$ cat src/rtl/serial_adder.sv
// Bit-serial adder: one full-adder step per clock (sum = XOR, carry = AND cell pair plus
// a registered carry-in), LSB first, with a start/busy/done handshake.
module serial_adder #(
  parameter int WIDTH = 8
) (
  input  logic             clk,
  input  logic             rst,
  input  logic             start,
  input  logic [WIDTH-1:0] a,
  input  logic [WIDTH-1:0] b,
  output logic             busy,
  output logic             done,
  output logic [WIDTH-1:0] sum,
  output logic             carry
);

  localparam int CW = $clog2(WIDTH) + 1;

  typedef enum logic [1:0] {IDLE, SHIFT, DONE} state_t;

  state_t           state_q, state_d;
  logic [WIDTH-1:0] opa_q, opa_d;
  logic [WIDTH-1:0] opb_q, opb_d;
  logic [WIDTH-1:0] psum_q, psum_d;
  logic [WIDTH-1:0] sum_q, sum_d;
  logic             c_q, c_d;
  logic             carry_q, carry_d;
  logic [CW-1:0]    cnt_q, cnt_d;

  logic             half_s, half_c;
  logic             bit_s, bit_c;
  logic [WIDTH-1:0] psum_shift;

  // Two half-adder cells chained through the carry flop form the per-bit full adder.
  assign half_s     = opa_q[0] ^ opb_q[0];
  assign half_c     = opa_q[0] & opb_q[0];
  assign bit_s      = half_s ^ c_q;
  assign bit_c      = half_c | (c_q & half_s);
  assign psum_shift = {bit_s, psum_q[WIDTH-1:1]};

  always_comb begin
    state_d = state_q;
    opa_d   = opa_q;
    opb_d   = opb_q;
    psum_d  = psum_q;
    sum_d   = sum_q;
    c_d     = c_q;
    carry_d = carry_q;
    cnt_d   = cnt_q;
    case (state_q)
      IDLE, DONE: begin
        if (start) begin
          opa_d   = a;
          opb_d   = b;
          psum_d  = '0;
          c_d     = 1'b0;
          cnt_d   = '0;
          state_d = SHIFT;
        end else begin
          state_d = IDLE;
        end
      end
      SHIFT: begin
        psum_d = psum_shift;
        opa_d  = {1'b0, opa_q[WIDTH-1:1]};
        opb_d  = {1'b0, opb_q[WIDTH-1:1]};
        c_d    = bit_c;
        cnt_d  = cnt_q + 1'b1;
        if (cnt_q == CW'(WIDTH - 1)) begin
          sum_d   = psum_shift;
          carry_d = bit_c;
          state_d = DONE;
        end
      end
      default: state_d = IDLE;
    endcase
  end

  always_ff @(posedge clk or posedge rst) begin
    if (rst) begin
      state_q <= IDLE;
      opa_q   <= '0;
      opb_q   <= '0;
      psum_q  <= '0;
      sum_q   <= '0;
      c_q     <= 1'b0;
      carry_q <= 1'b0;
      cnt_q   <= '0;
    end else begin
      state_q <= state_d;
      opa_q   <= opa_d;
      opb_q   <= opb_d;
      psum_q  <= psum_d;
      sum_q   <= sum_d;
      c_q     <= c_d;
      carry_q <= carry_d;
      cnt_q   <= cnt_d;
    end
  end

  assign busy  = (state_q == SHIFT);
  assign done  = (state_q == DONE);
  assign sum   = sum_q;
  assign carry = carry_q;

endmodule

$ cat config.mk
export PLATFORM = ihp-sg13g2
export DESIGN_NAME = serial_adder
export DESIGN_NICKNAME = d
export VERILOG_FILES = /design/src/rtl/serial_adder.sv
export SDC_FILE = /design/constraint.sdc
export NUM_CORES = 1
export LEC_CHECK = 0
export ABC_AREA = 1
export BUFFER_PORTS_ARGS = -buffer_cell sg13g2_buf_4
export CORE_ASPECT_RATIO = 1.2
export CORE_MARGIN = 20
export CORE_UTILIZATION = 60
export CTS_BUF_LIST = sg13g2_buf_8
export DETAILED_ROUTE_END_ITERATION = 8
export MAX_ROUTING_LAYER = Metal4
export PLACE_DENSITY = 0.86
export SLEW_MARGIN = 20
export SYNTH_ARGS = -nofsm -noshare
export SYNTH_HDL_FRONTEND = slang
export SYNTH_SLANG_ARGS = --single-unit
$ cat constraint.sdc
create_clock -name clk -period 1.7 [get_ports clk]
set_input_delay 0.34 -clock clk [delete_from_list [all_inputs] [get_ports clk]]
set_output_delay 0.34 -clock clk [all_outputs]
set_load 0.05 [all_outputs]
# == Yosys cells after proc, flatten, opt, wreduce, memory -nomap -nowiden ==
# Cells that the tools add are included.
# W data, S select, Z words.
# op_classes
add_sub_neg,1
multipliers,0
n_div,0
order_cmp,0
eq_ne,5
n_shift,0
muxes,13
bitwise_logic,5
n_reduce_logical,5
# ops
cell,count
$pmux W8 S2,3
$mux W8,3
$pmux W4 S2,1
$add A4 B1 Y4 const B,1
$eq A4 B3 Y1 const B,1
$mux W4,1
$pmux W2 S2,1
$reduce_and A2 Y1,2
$and A1 B1 Y1,2
$eq A2 B1 Y1 const B,1
$eq A2 B2 Y1 const B,1
$logic_not A2 Y1,1
$mux W1,2
$mux W2,1
$ne A2 B1 Y1 const B,1
$ne A2 B2 Y1 const B,1
$pmux W1 S2,1
$reduce_bool A2 Y1,1
$reduce_or A2 Y1,1
$xor A1 B1 Y1,2
$or A1 B1 Y1,1
# totals
register_bits,40
latchBits,0
ramBits,0
mem_bits_ro,0
inputBits,19
output_inout_bits,11
elab_cells,37
n_memories,0

# == Longest topological paths before layout ==
# Gate-level depths: netlist (run 1).
# logic_depth
ltp_word,4
mapped_depth,8
ltp_nobuf,7

# == Least setup slack after synthesis (run 1) ==
# OpenSTA, ideal clock, no wires.
# synth_path
path_type,register -> output
from,register state_q[0]
to,output port busy
arrival_time_ns,0.578
t_required_ns,1.360
path_slack_ns,0.782
stages_incl_launch_ff,5
n_path_buf,2
cell_sequence,dfrbpq_1 -> nand2_2 -> buf_8 -> inv_2 -> buf_2
# synth_via
elab_chain_cells,1
# synth_rtl
element,line,source
from (decl),21,"state_t state_q, state_d;"
from (signal assigned),90,state_q <= state_d;
$eq A2 B1 Y1,101,assign busy = (state_q == SHIFT);
to (decl),11,"output logic busy,"
# No other way between the ends.

# == Final worst setup path (run 1) ==
# layout_path
from,register state_q[0]
to,register opa_q[0]
# layout_via
elab_chain_cells,4
elab_cells_between_ends,8
classes_between,eq/ne (3); mux (1); reduce/logical (4)
# layout_rtl
element,line,source
$eq A2 B2 Y1 / $logic_not A2 Y1 (equally long branches),50,case (state_q)
$reduce_or A2 Y1,50,
$ne A2 B2 Y1 (no line) / $reduce_bool A2 Y1 (equally long branches),--,
$reduce_and A2 Y1 (no line),--,
to (signal assigned),91,opa_q <= opa_d;
to (decl),22,"logic [WIDTH-1:0] opa_q, opa_d;"
# Several ways; a longest one is shown, not always the timed one.
# A chain may end at the register's enable or synchronous reset.

==> results_dict.tcl, run 1 <==
set metrics [dict create \
    rows 20 \
    synthTopCellsByArea "dfrbpq_1 59%, nand2_1 14%, o21ai_1 6.9%" \
    pwr-share-clk_pct 16.5 \
    finClkSkew_ns 0.00386 \
    critPathLaunchType "flip-flop" \
    dieArea_um2 13000 \
    drt_iter0_drc 67 \
    post-cts-setup-buffer-count 0 \
    die_width_um 107 \
    drc 0 \
    hold_viol 0 \
    cts_tree "built" \
    worst_ep_arrival_time_ns 1.19 \
    grt_start_max_net_pins 9 \
    cts_buffer_depth 2 \
    routabilityCongestion 0.647 \
    grt_antenna_before_repair 0 \
    setup_viol 0 \
    wl_metal3_mm 2.25 \
    criticalPathCategory "flip-flop to flip-flop" \
    area_growth_pct 21.0 \
    ys_seq_area_share_pct 58.5 \
    wl_metal2_mm 2.98 \
    gr-total-overflow 0 \
    seq_power_share_pct 52.5 \
    cts_root_buffer "buf_8" \
    cts_max_level 3 \
    max_cap_viol_count 0 \
    fmax_ghz 0.868 \
    cp_data_required_time_ns 1.73 \
    drtAntennaViolNets 0 \
    combPwrFrac_pct 31.0 \
    status "completed" \
    initial_core_util_pct 64.7 \
    design_area_um2 3950 \
    totalPowerFinal_mw 3.71 \
    p_switching_mw 1.09 \
    synth_ff_type "dfrbpq_1" \
    ctsResizeCount 0 \
    core_area_um2 5040 \
    cts-buffers-inserted 9 \
    numPortBuffers 29 \
    worst_pin_slew_ns 0.235 \
    crit_path_max_fanout 8 \
    cellPowerDensity_nw_per_um2 938 \
    timing.setup.tns_ns 0 \
    n_antenna_cell 0 \
    yosysUniqueCellTypes 18 \
    period_minus_slack_ns 1.15 \
    wl_mm 5.36 \
    endpoint_kind "flip-flop" \
    wl_metal4_um 127 \
    clkSinkCount 39 \
    clkTransAtPathRegs_ns 0.03 \
    fp.dieH_um 121 \
    grt_pass1_vias 1452 \
    netlist.area_leader.share_pct 58.5 \
    ys_warn_count 1 \
    cellInternalPower_mw 2.62 \
    final_nets 278 \
    synth_top_area_cell "dfrbpq_1" \
    drive_gt1_share_pct 17.4 \
    rsz0062_at_grt "no" \
    power_leakage_nw 97.9 \
    ff2ff_path_depth 7 \
    slew_headroom_pct 90.6 \
    viasPerCell 5.52 \
    syn-num-nets 227 \
    syn-instance-count 208 \
    yosysMostFrequentCell "nand2_1" \
    clk_latency_ns 0.17 \
    grtUsageTotal_pct 8.93 \
    syn-cell-area_um2 3270 \
    vias 1423 \
    startpoint "state_q[0]" \
    whs_path_depth 2 \
    hold_buffers 0 \
    postSynthAreaPerCell_um2 15.7 \
    finalCritPeriodShare_pct 67.8 \
    reg2reg_from "state_q[0]" \
    ioPinCount 30 \
    slew_violations 0 \
    wire_per_inst_um 20.8 \
    taps 0 \
    place_area_um2 3730 \
    ys_ff_latch 39 \
    irDropWorstVdd_mv 11.3 \
    drv_fanout 0 \
    first_pass_iters 4 \
    swShare_pct 29.3 \
    dp_hpwl_mm 4.16 \
    dr.max_layer_used "Metal4" \
    synthTopCellsByCount "64 x nand2_1, 39 x dfrbpq_1, 26 x inv_1" \
    hold_class "flip-flop to flip-flop" \
    min_from "sum[2]" \
    grt_pass1_wl_mm 8.90 \
]
==> critical path: stages (launching register included) <==
cell and delay (ns):
dfrbpq_1 0.20, nand2_2 0.12, buf_1 0.16, nand2_1 0.07, buf_2 0.12, buf_1 0.17
nand3_1 0.12, o21ai_1 0.05
==> cells in the final DEF (no fill, tap or decap) <==
cell type | synthesis | routed
nand2b_1 | 16 | 16
nor2_1 | 4 | 4
nor3_2 | 1 | 1
dfrbpq_1 | 39 | 39
a21oi_1 | 2 | 2
nand3_1 | 17 | 17
a22oi_1 | 1 | 1
xnor2_1 | 1 | 1
o21ai_1 | 25 | 25
inv_4 | 1 | 1
nand2_1 | 64 | 64
inv_1 | 26 | 27
buf_2 | 3 | 2
buf_4 | 2 | 29
buf_8 | 1 | 9
buf_1 | 2 | 17
nand2_2 | 2 | 2
inv_2 | 1 | 1
==> flip-flops by register name (all words and copies together) (netlist names) <==
register	cells
carry	1
sum	8
c_q	1
state_q	2
opb_q	8
psum_q	7
cnt_q	4
opa_q	8
==> kinds of logic after synthesis <==
| logic type | after synthesis | share of synthesized area [%] |
|---|---|---|
| AO/OA/AOI/OAI | 28 | 7.83 |
| XOR/XNOR | 1 | 0.444 |
| buffers and inverters | 36 | 7.78 |
| flip-flops | 39 | 58.5 |
| AND/OR/NAND/NOR | 104 | 25.4 |
==> power by group through the flow <==
| stage | clock (mW) | combinational [mW] | sequential (mW) |
|---|---|---|---|
| 2_1_floorplan | 0 | 0.734 | 2.05 |
| 3_3_place_gp | 0 | 1.11 | 1.94 |
| 3_5_place_dp | 0 | 1.15 | 1.95 |
| 4_1_cts | 0.617 | 1.16 | 1.95 |
| 5_1_grt | 0.654 | 1.30 | 1.97 |
| 6_report | 0.611 | 1.15 | 1.95 |
==> metrics by stage <==
step / cells / hold WS [ns] / worst slack, ns / util, %
final: 258 / 0.286 / 0.547 / 78.3
after global routing: 258 / 0.306 / 0.424 / 78.3
after CTS: 258 / 0.289 / 0.550 / 78.3
after detailed placement: 248 / 0.281 / 0.554 / 74.0
after global placement: 248 / 0.276 / 0.569 / 74.0
after floorplan: 208 / 0.268 / 0.473 / -
==> area by class of cell <==
class	count	area, um^2
clock inverters	1	5.44
multi-input cells	133	1100
inverters	28	160
fillers	207	1090
flip-flops and latches	39	1910
repair buffers	48	562
clock buffers	9	212
==> metal layers <==
layer   track usage, %  vias up
Metal5               -        -
Metal4               0        0
Metal2            17.3      620
Metal3            9.37       26
Metal1               -      777
==> worst paths after layout <==
kind                             to  slack, ns
max in group asynchronous  opb_q[2]       0.75
min                          sum[2]       0.29
min in group asynchronous    sum[2]       0.48
max reg2reg                opa_q[0]       0.55
max                        opa_q[0]       0.55
min reg2reg                  sum[2]       0.29
Note: power is estimated with default switching activity, not from simulation.
==> inputs of run 2 (changes only) <==
Settings changed: CORE_UTILIZATION 60 to 57, PLACE_DENSITY 0.86 to 0.82.
Clock period 1.7 ns to 1.21 ns, I/O delays scaled along.
==> results_dict.tcl, run 2 (synthesis results as in run 1) <==
set metrics [dict create \
    status "completed" \
    reg2reg_setup_slack_ns 0.21 \
    dp_hpwl_mm 4.02 \
    slew_headroom_pct 90.5 \
    finClkSkew_ns 0.00152 \
    clkSinkCount 39 \
    startpoint "state_q[0]" \
    max_stage_delay_ns 0.20 \
    criticalPathCategory "flip-flop to flip-flop" \
    swShare_pct 29.0 \
    endpoint_kind "flip-flop" \
    n_antenna_cell 0 \
    drc 0 \
    finalCritPeriodShare_pct 82.8 \
    ioPinCount 30 \
    cp_slowest_cell "dfrbpq_1" \
    fmax_ghz 0.999 \
    pwr-share-clk_pct 16.5 \
    grt_pass1_vias 1431 \
    clk_latency_ns 0.17 \
    irDropWorstVdd_mv 20.5 \
    core_area_um2 5450 \
    ff2ff_path_depth 6 \
    hold_buffers 0 \
    vias 1439 \
    hold_class "input pin to flip-flop" \
    path_cells "nand2_2 > buf_1 > buf_1 > nand2b_1 > nand3_1 > o21ai_1" \
    regArea_um2 1910 \
    fp.dieH_um 123 \
    area_growth_pct 23.5 \
    drv_fanout 0 \
    numPortBuffers 29 \
    critPathLaunchType "flip-flop" \
    layout_common_cells "64 x nand2_1, 39 x dfrbpq_1, 29 x buf_4" \
    wire_per_inst_um 19.7 \
    seq_power_share_pct 51.6 \
    min_from "b[7]" \
    p_switching_mw 1.53 \
    rows 21 \
    drive_gt1_share_pct 17.4 \
    crit_path_max_fanout 8 \
    clkTransAtPathRegs_ns 0.03 \
    worst_ep_arrival_time_ns 1.04 \
    post-cts-setup-buffer-count 0 \
    reg2reg_from "state_q[0]" \
    final_nets 285 \
    initial_core_util_pct 59.9 \
    routabilityCongestion 0.629 \
    grtUsageTotal_pct 8.11 \
    ctsResizeCount 0 \
    drt_iter0_drc 57 \
    taps 0 \
    setup_viol 0 \
    die_width_um 109 \
    gr-total-overflow 0 \
    final_common_cell "nand2_1" \
    fin_hold_ws_ns 0.243 \
    cts_buffer_depth 2 \
    viasPerCell 5.43 \
    grt_antenna_before_repair 0 \
    first_pass_iters 4 \
    period_minus_slack_ns 1.00 \
    multi_input_area_um2 1100 \
    cellPowerDensity_nw_per_um2 1310 \
    fill_cells 250 \
    crit_end "opa_q[5]" \
    cts_max_level 3 \
    power_leakage_nw 118 \
    cp_data_required_time_ns 1.25 \
    rsz0062_at_grt "no" \
    timing.setup.tns_ns 0 \
    grt_pass1_wl_mm 8.61 \
    grt_start_max_net_pins 9 \
    cts_root_buffer "buf_8" \
    wl_mm 5.21 \
    cellInternalPower_mw 3.75 \
    cp_common_cell "buf_1" \
    cts_tree "built" \
    cts-buffers-inserted 9 \
    reg2reg_to "opa_q[5]" \
    worst_pin_slew_ns 0.237 \
    combPwrFrac_pct 31.8 \
    slew_violations 0 \
    max_cap_viol_count 0 \
    hold_viol 0 \
    dieArea_um2 13400 \
    drtAntennaViolNets 0 \
]
[run 2: critical path, delay by kind of cell (launching register included)]
kind                   cells  cell delay (ns)
buffers and inverters      2             0.33
AND/OR/NAND/NOR            3             0.29
flip-flops                 1             0.20
AO/OA/AOI/OAI              1             0.05
[run 2: worst min path at each step]
stage	endpoint	cells after the start	slack, ns
after floorplan	psum_q[1]	2	0.27
after global placement	sum[1]	2	0.28
after detailed placement	sum[2]	2	0.28
after CTS	opb_q[7]	3	0.24
after global routing	opb_q[7]	3	0.24
final	opb_q[7]	3	0.24
[run 2: metal layers]
metal	track usage, %	vias up	wire [um]
Metal5	-	-	0
Metal4	0	0	143
Metal3	8.88	30	2300
Metal2	15.2	611	2770
Metal1	-	798	-
[run 2: power groups by stage]
stage | combinational [mW] | clock [mW] | sequential (mW)
5_1_grt | 1.88 | 0.931 | 2.77
2_1_floorplan | 1.03 | 0 | 2.88
4_1_cts | 1.70 | 0.890 | 2.73
3_3_place_gp | 1.65 | 0 | 2.73
6_report | 1.68 | 0.874 | 2.73
3_5_place_dp | 1.69 | 0 | 2.74
[run 2: cell type report]
type                       instances  area share, %
clock buffer                       9           5.26
clock inverter                     1          0.135
inverter                          28           3.96
multi-input combinational        133           27.3
sequential                        39           47.4
timing repair buffer              55           16.0
[run 2: metrics by stage]
stage	area, um^2	total power [mW]	util, %	setup slack, ns	std cells
6_report	4030	5.28	74.0	0.209	265
3_5_place_dp	3820	4.43	70.0	0.182	255
4_1_cts	4030	5.32	74.0	0.198	265
3_3_place_gp	3820	4.38	70.0	0.189	255
2_1_floorplan	3270	3.91	-	0.0815	208
5_1_grt	4030	5.58	74.0	0.0974	265
==> inputs of run 3 (changes only) <==
Clock period 1.21 ns to 1 ns, I/O delays scaled along.
==> results_dict.tcl, run 3 (synthesis results as in run 1) <==
set metrics [dict create \
    status "completed" \
    finalCritPeriodShare_pct 93.5 \
    area_growth_pct 24.8 \
    drc 0 \
    min_to "opb_q[7]" \
    cp_data_required_time_ns 1.05 \
    grt_antenna_before_repair 0 \
    crit_path_max_fanout 7 \
    pre_cts_slack_ns 0.0686 \
    cts_max_level 3 \
    wl_metal3_mm 2.37 \
    fin_util_pct 74.8 \
    place_area_um2 3800 \
    vias 1441 \
    hold_viol 0 \
    reg2reg_from "state_q[0]" \
    routabilityCongestion 0.622 \
    grt_pass1_vias 1472 \
    numPortBuffers 29 \
    final_common_cell "nand2_1" \
    grt_pass1_wl_mm 8.75 \
    drive_gt1_share_pct 20.4 \
    hold_class "input pin to flip-flop" \
    viasPerCell 5.44 \
    fmax_ghz 1.07 \
    clkTransAtPathRegs_ns 0.03 \
    dp_hpwl_mm 4.06 \
    cellPowerDensity_nw_per_um2 1590 \
    ff2ff_path_depth 7 \
    drv_fanout 0 \
    taps 0 \
    wl_metal4_um 107 \
    drtAntennaViolNets 0 \
    critPathLaunchType "flip-flop" \
    fin_hold_ws_ns 0.199 \
    cts_tree "built" \
    wl_mm 5.33 \
    worst_pin_slew_ns 0.223 \
    wire_per_inst_um 20.1 \
    startpoint "state_q[0]" \
    rows 21 \
    gr-total-overflow 0 \
    n_antenna_cell 0 \
    reg2reg_to "sum[6]" \
    cts-buffers-inserted 9 \
    finClkSkew_ns 0.00173 \
    clk_latency_ns 0.17 \
    setup_viol 0 \
    timing.setup.tns_ns 0 \
    irDropWorstVdd_mv 31.0 \
    dr.max_layer_used "Metal4" \
    wl_metal2_mm 2.85 \
    drt_iter0_drc 68 \
    layout_common_cells "64 x nand2_1, 39 x dfrbpq_1, 31 x buf_4" \
    die_width_um 109 \
    power_leakage_nw 112 \
    endpoint_kind "flip-flop" \
    grtUsageTotal_pct 8.19 \
    cts_root_buffer "buf_8" \
    fp.dieH_um 123 \
    final_nets 285 \
    setup_slack_ns 0.0648 \
    period_minus_slack_ns 0.935 \
    initial_core_util_pct 59.9 \
    finalNonFillerCells 265 \
    rsz0062_at_grt "no" \
    min_from "b[7]" \
    fill_cells 263 \
    slew_violations 0 \
    dp.cells 251 \
    first_pass_iters 4 \
    dieArea_um2 13400 \
    max_cap_viol_count 0 \
    grt_start_max_net_pins 9 \
    clkSinkCount 39 \
    totalPowerFinal_mw 6.49 \
    worst_ep_arrival_time_ns 0.98 \
    reg2reg_setup_slack_ns 0.06 \
    criticalPathCategory "flip-flop to flip-flop" \
    ioPinCount 30 \
    slew_headroom_pct 91.1 \
    design_area_um2 4080 \
    whs_path_depth 3 \
    cts_buffer_depth 2 \
    core_area_um2 5450 \
]
[run 3: changes by cell type in the layout (fill, tap and decap cells not counted)]
cell / delta
inv_1: -1
inv_4: +1
buf_8: +1
buf_4: +2
buf_2: +4
buf_1: -7
[run 3: timing repair]
| action | CTS | global route |
|---|---|---|
| setup endpoints to repair | 1 | 11 |
| endpoints found under the hold margin | 0 | 0 |
| hold buffers | 0 | 0 |
| resized for setup | 1 | 3 |
| setup buffers | 0 | 4 |
| pin swaps | 0 | 2 |
[run 3: final cells by class]
class / count / area [um^2] / share of cell area, %
clock buffers: 9 / 212 / 5.21
clock inverters: 1 / 5.44 / 0.134
inverters: 28 / 165 / 4.05
multi-input cells: 133 / 1100 / 27.0
flip-flops and latches: 39 / 1910 / 46.9
repair buffers: 55 / 682 / 16.7
[run 3: where the power goes]
group          switching [mW]  internal (mW)
Clock                   0.380          0.662
Sequential              0.200           3.09
Combinational            1.29          0.870
Total                    1.87           4.62
[run 3: worst max-delay path: stages (launching register included)]
cell	delay [ns]
dfrbpq_1	0.20
nand2_2	0.11
inv_4	0.05
buf_1	0.12
nand2_2	0.10
buf_2	0.13
nand2_1	0.06
nand2_1	0.05
[run 3: worst max path at each step]
stage,endpoint,slack (ns)
floorplan,opb_q[3],0.14
global placement,opa_q[5],0.09
detailed placement,opa_q[5],0.07
CTS,busy,0.008
global route,sum[5],0.003
finish,sum[6],0.06
[run 3: per-layer routing]
metal | vias up | track usage [%]
Metal1 | 796 | -
Metal2 | 615 | 14.8
Metal3 | 30 | 9.38
Metal4 | 0 | 0
Metal5 | - | -
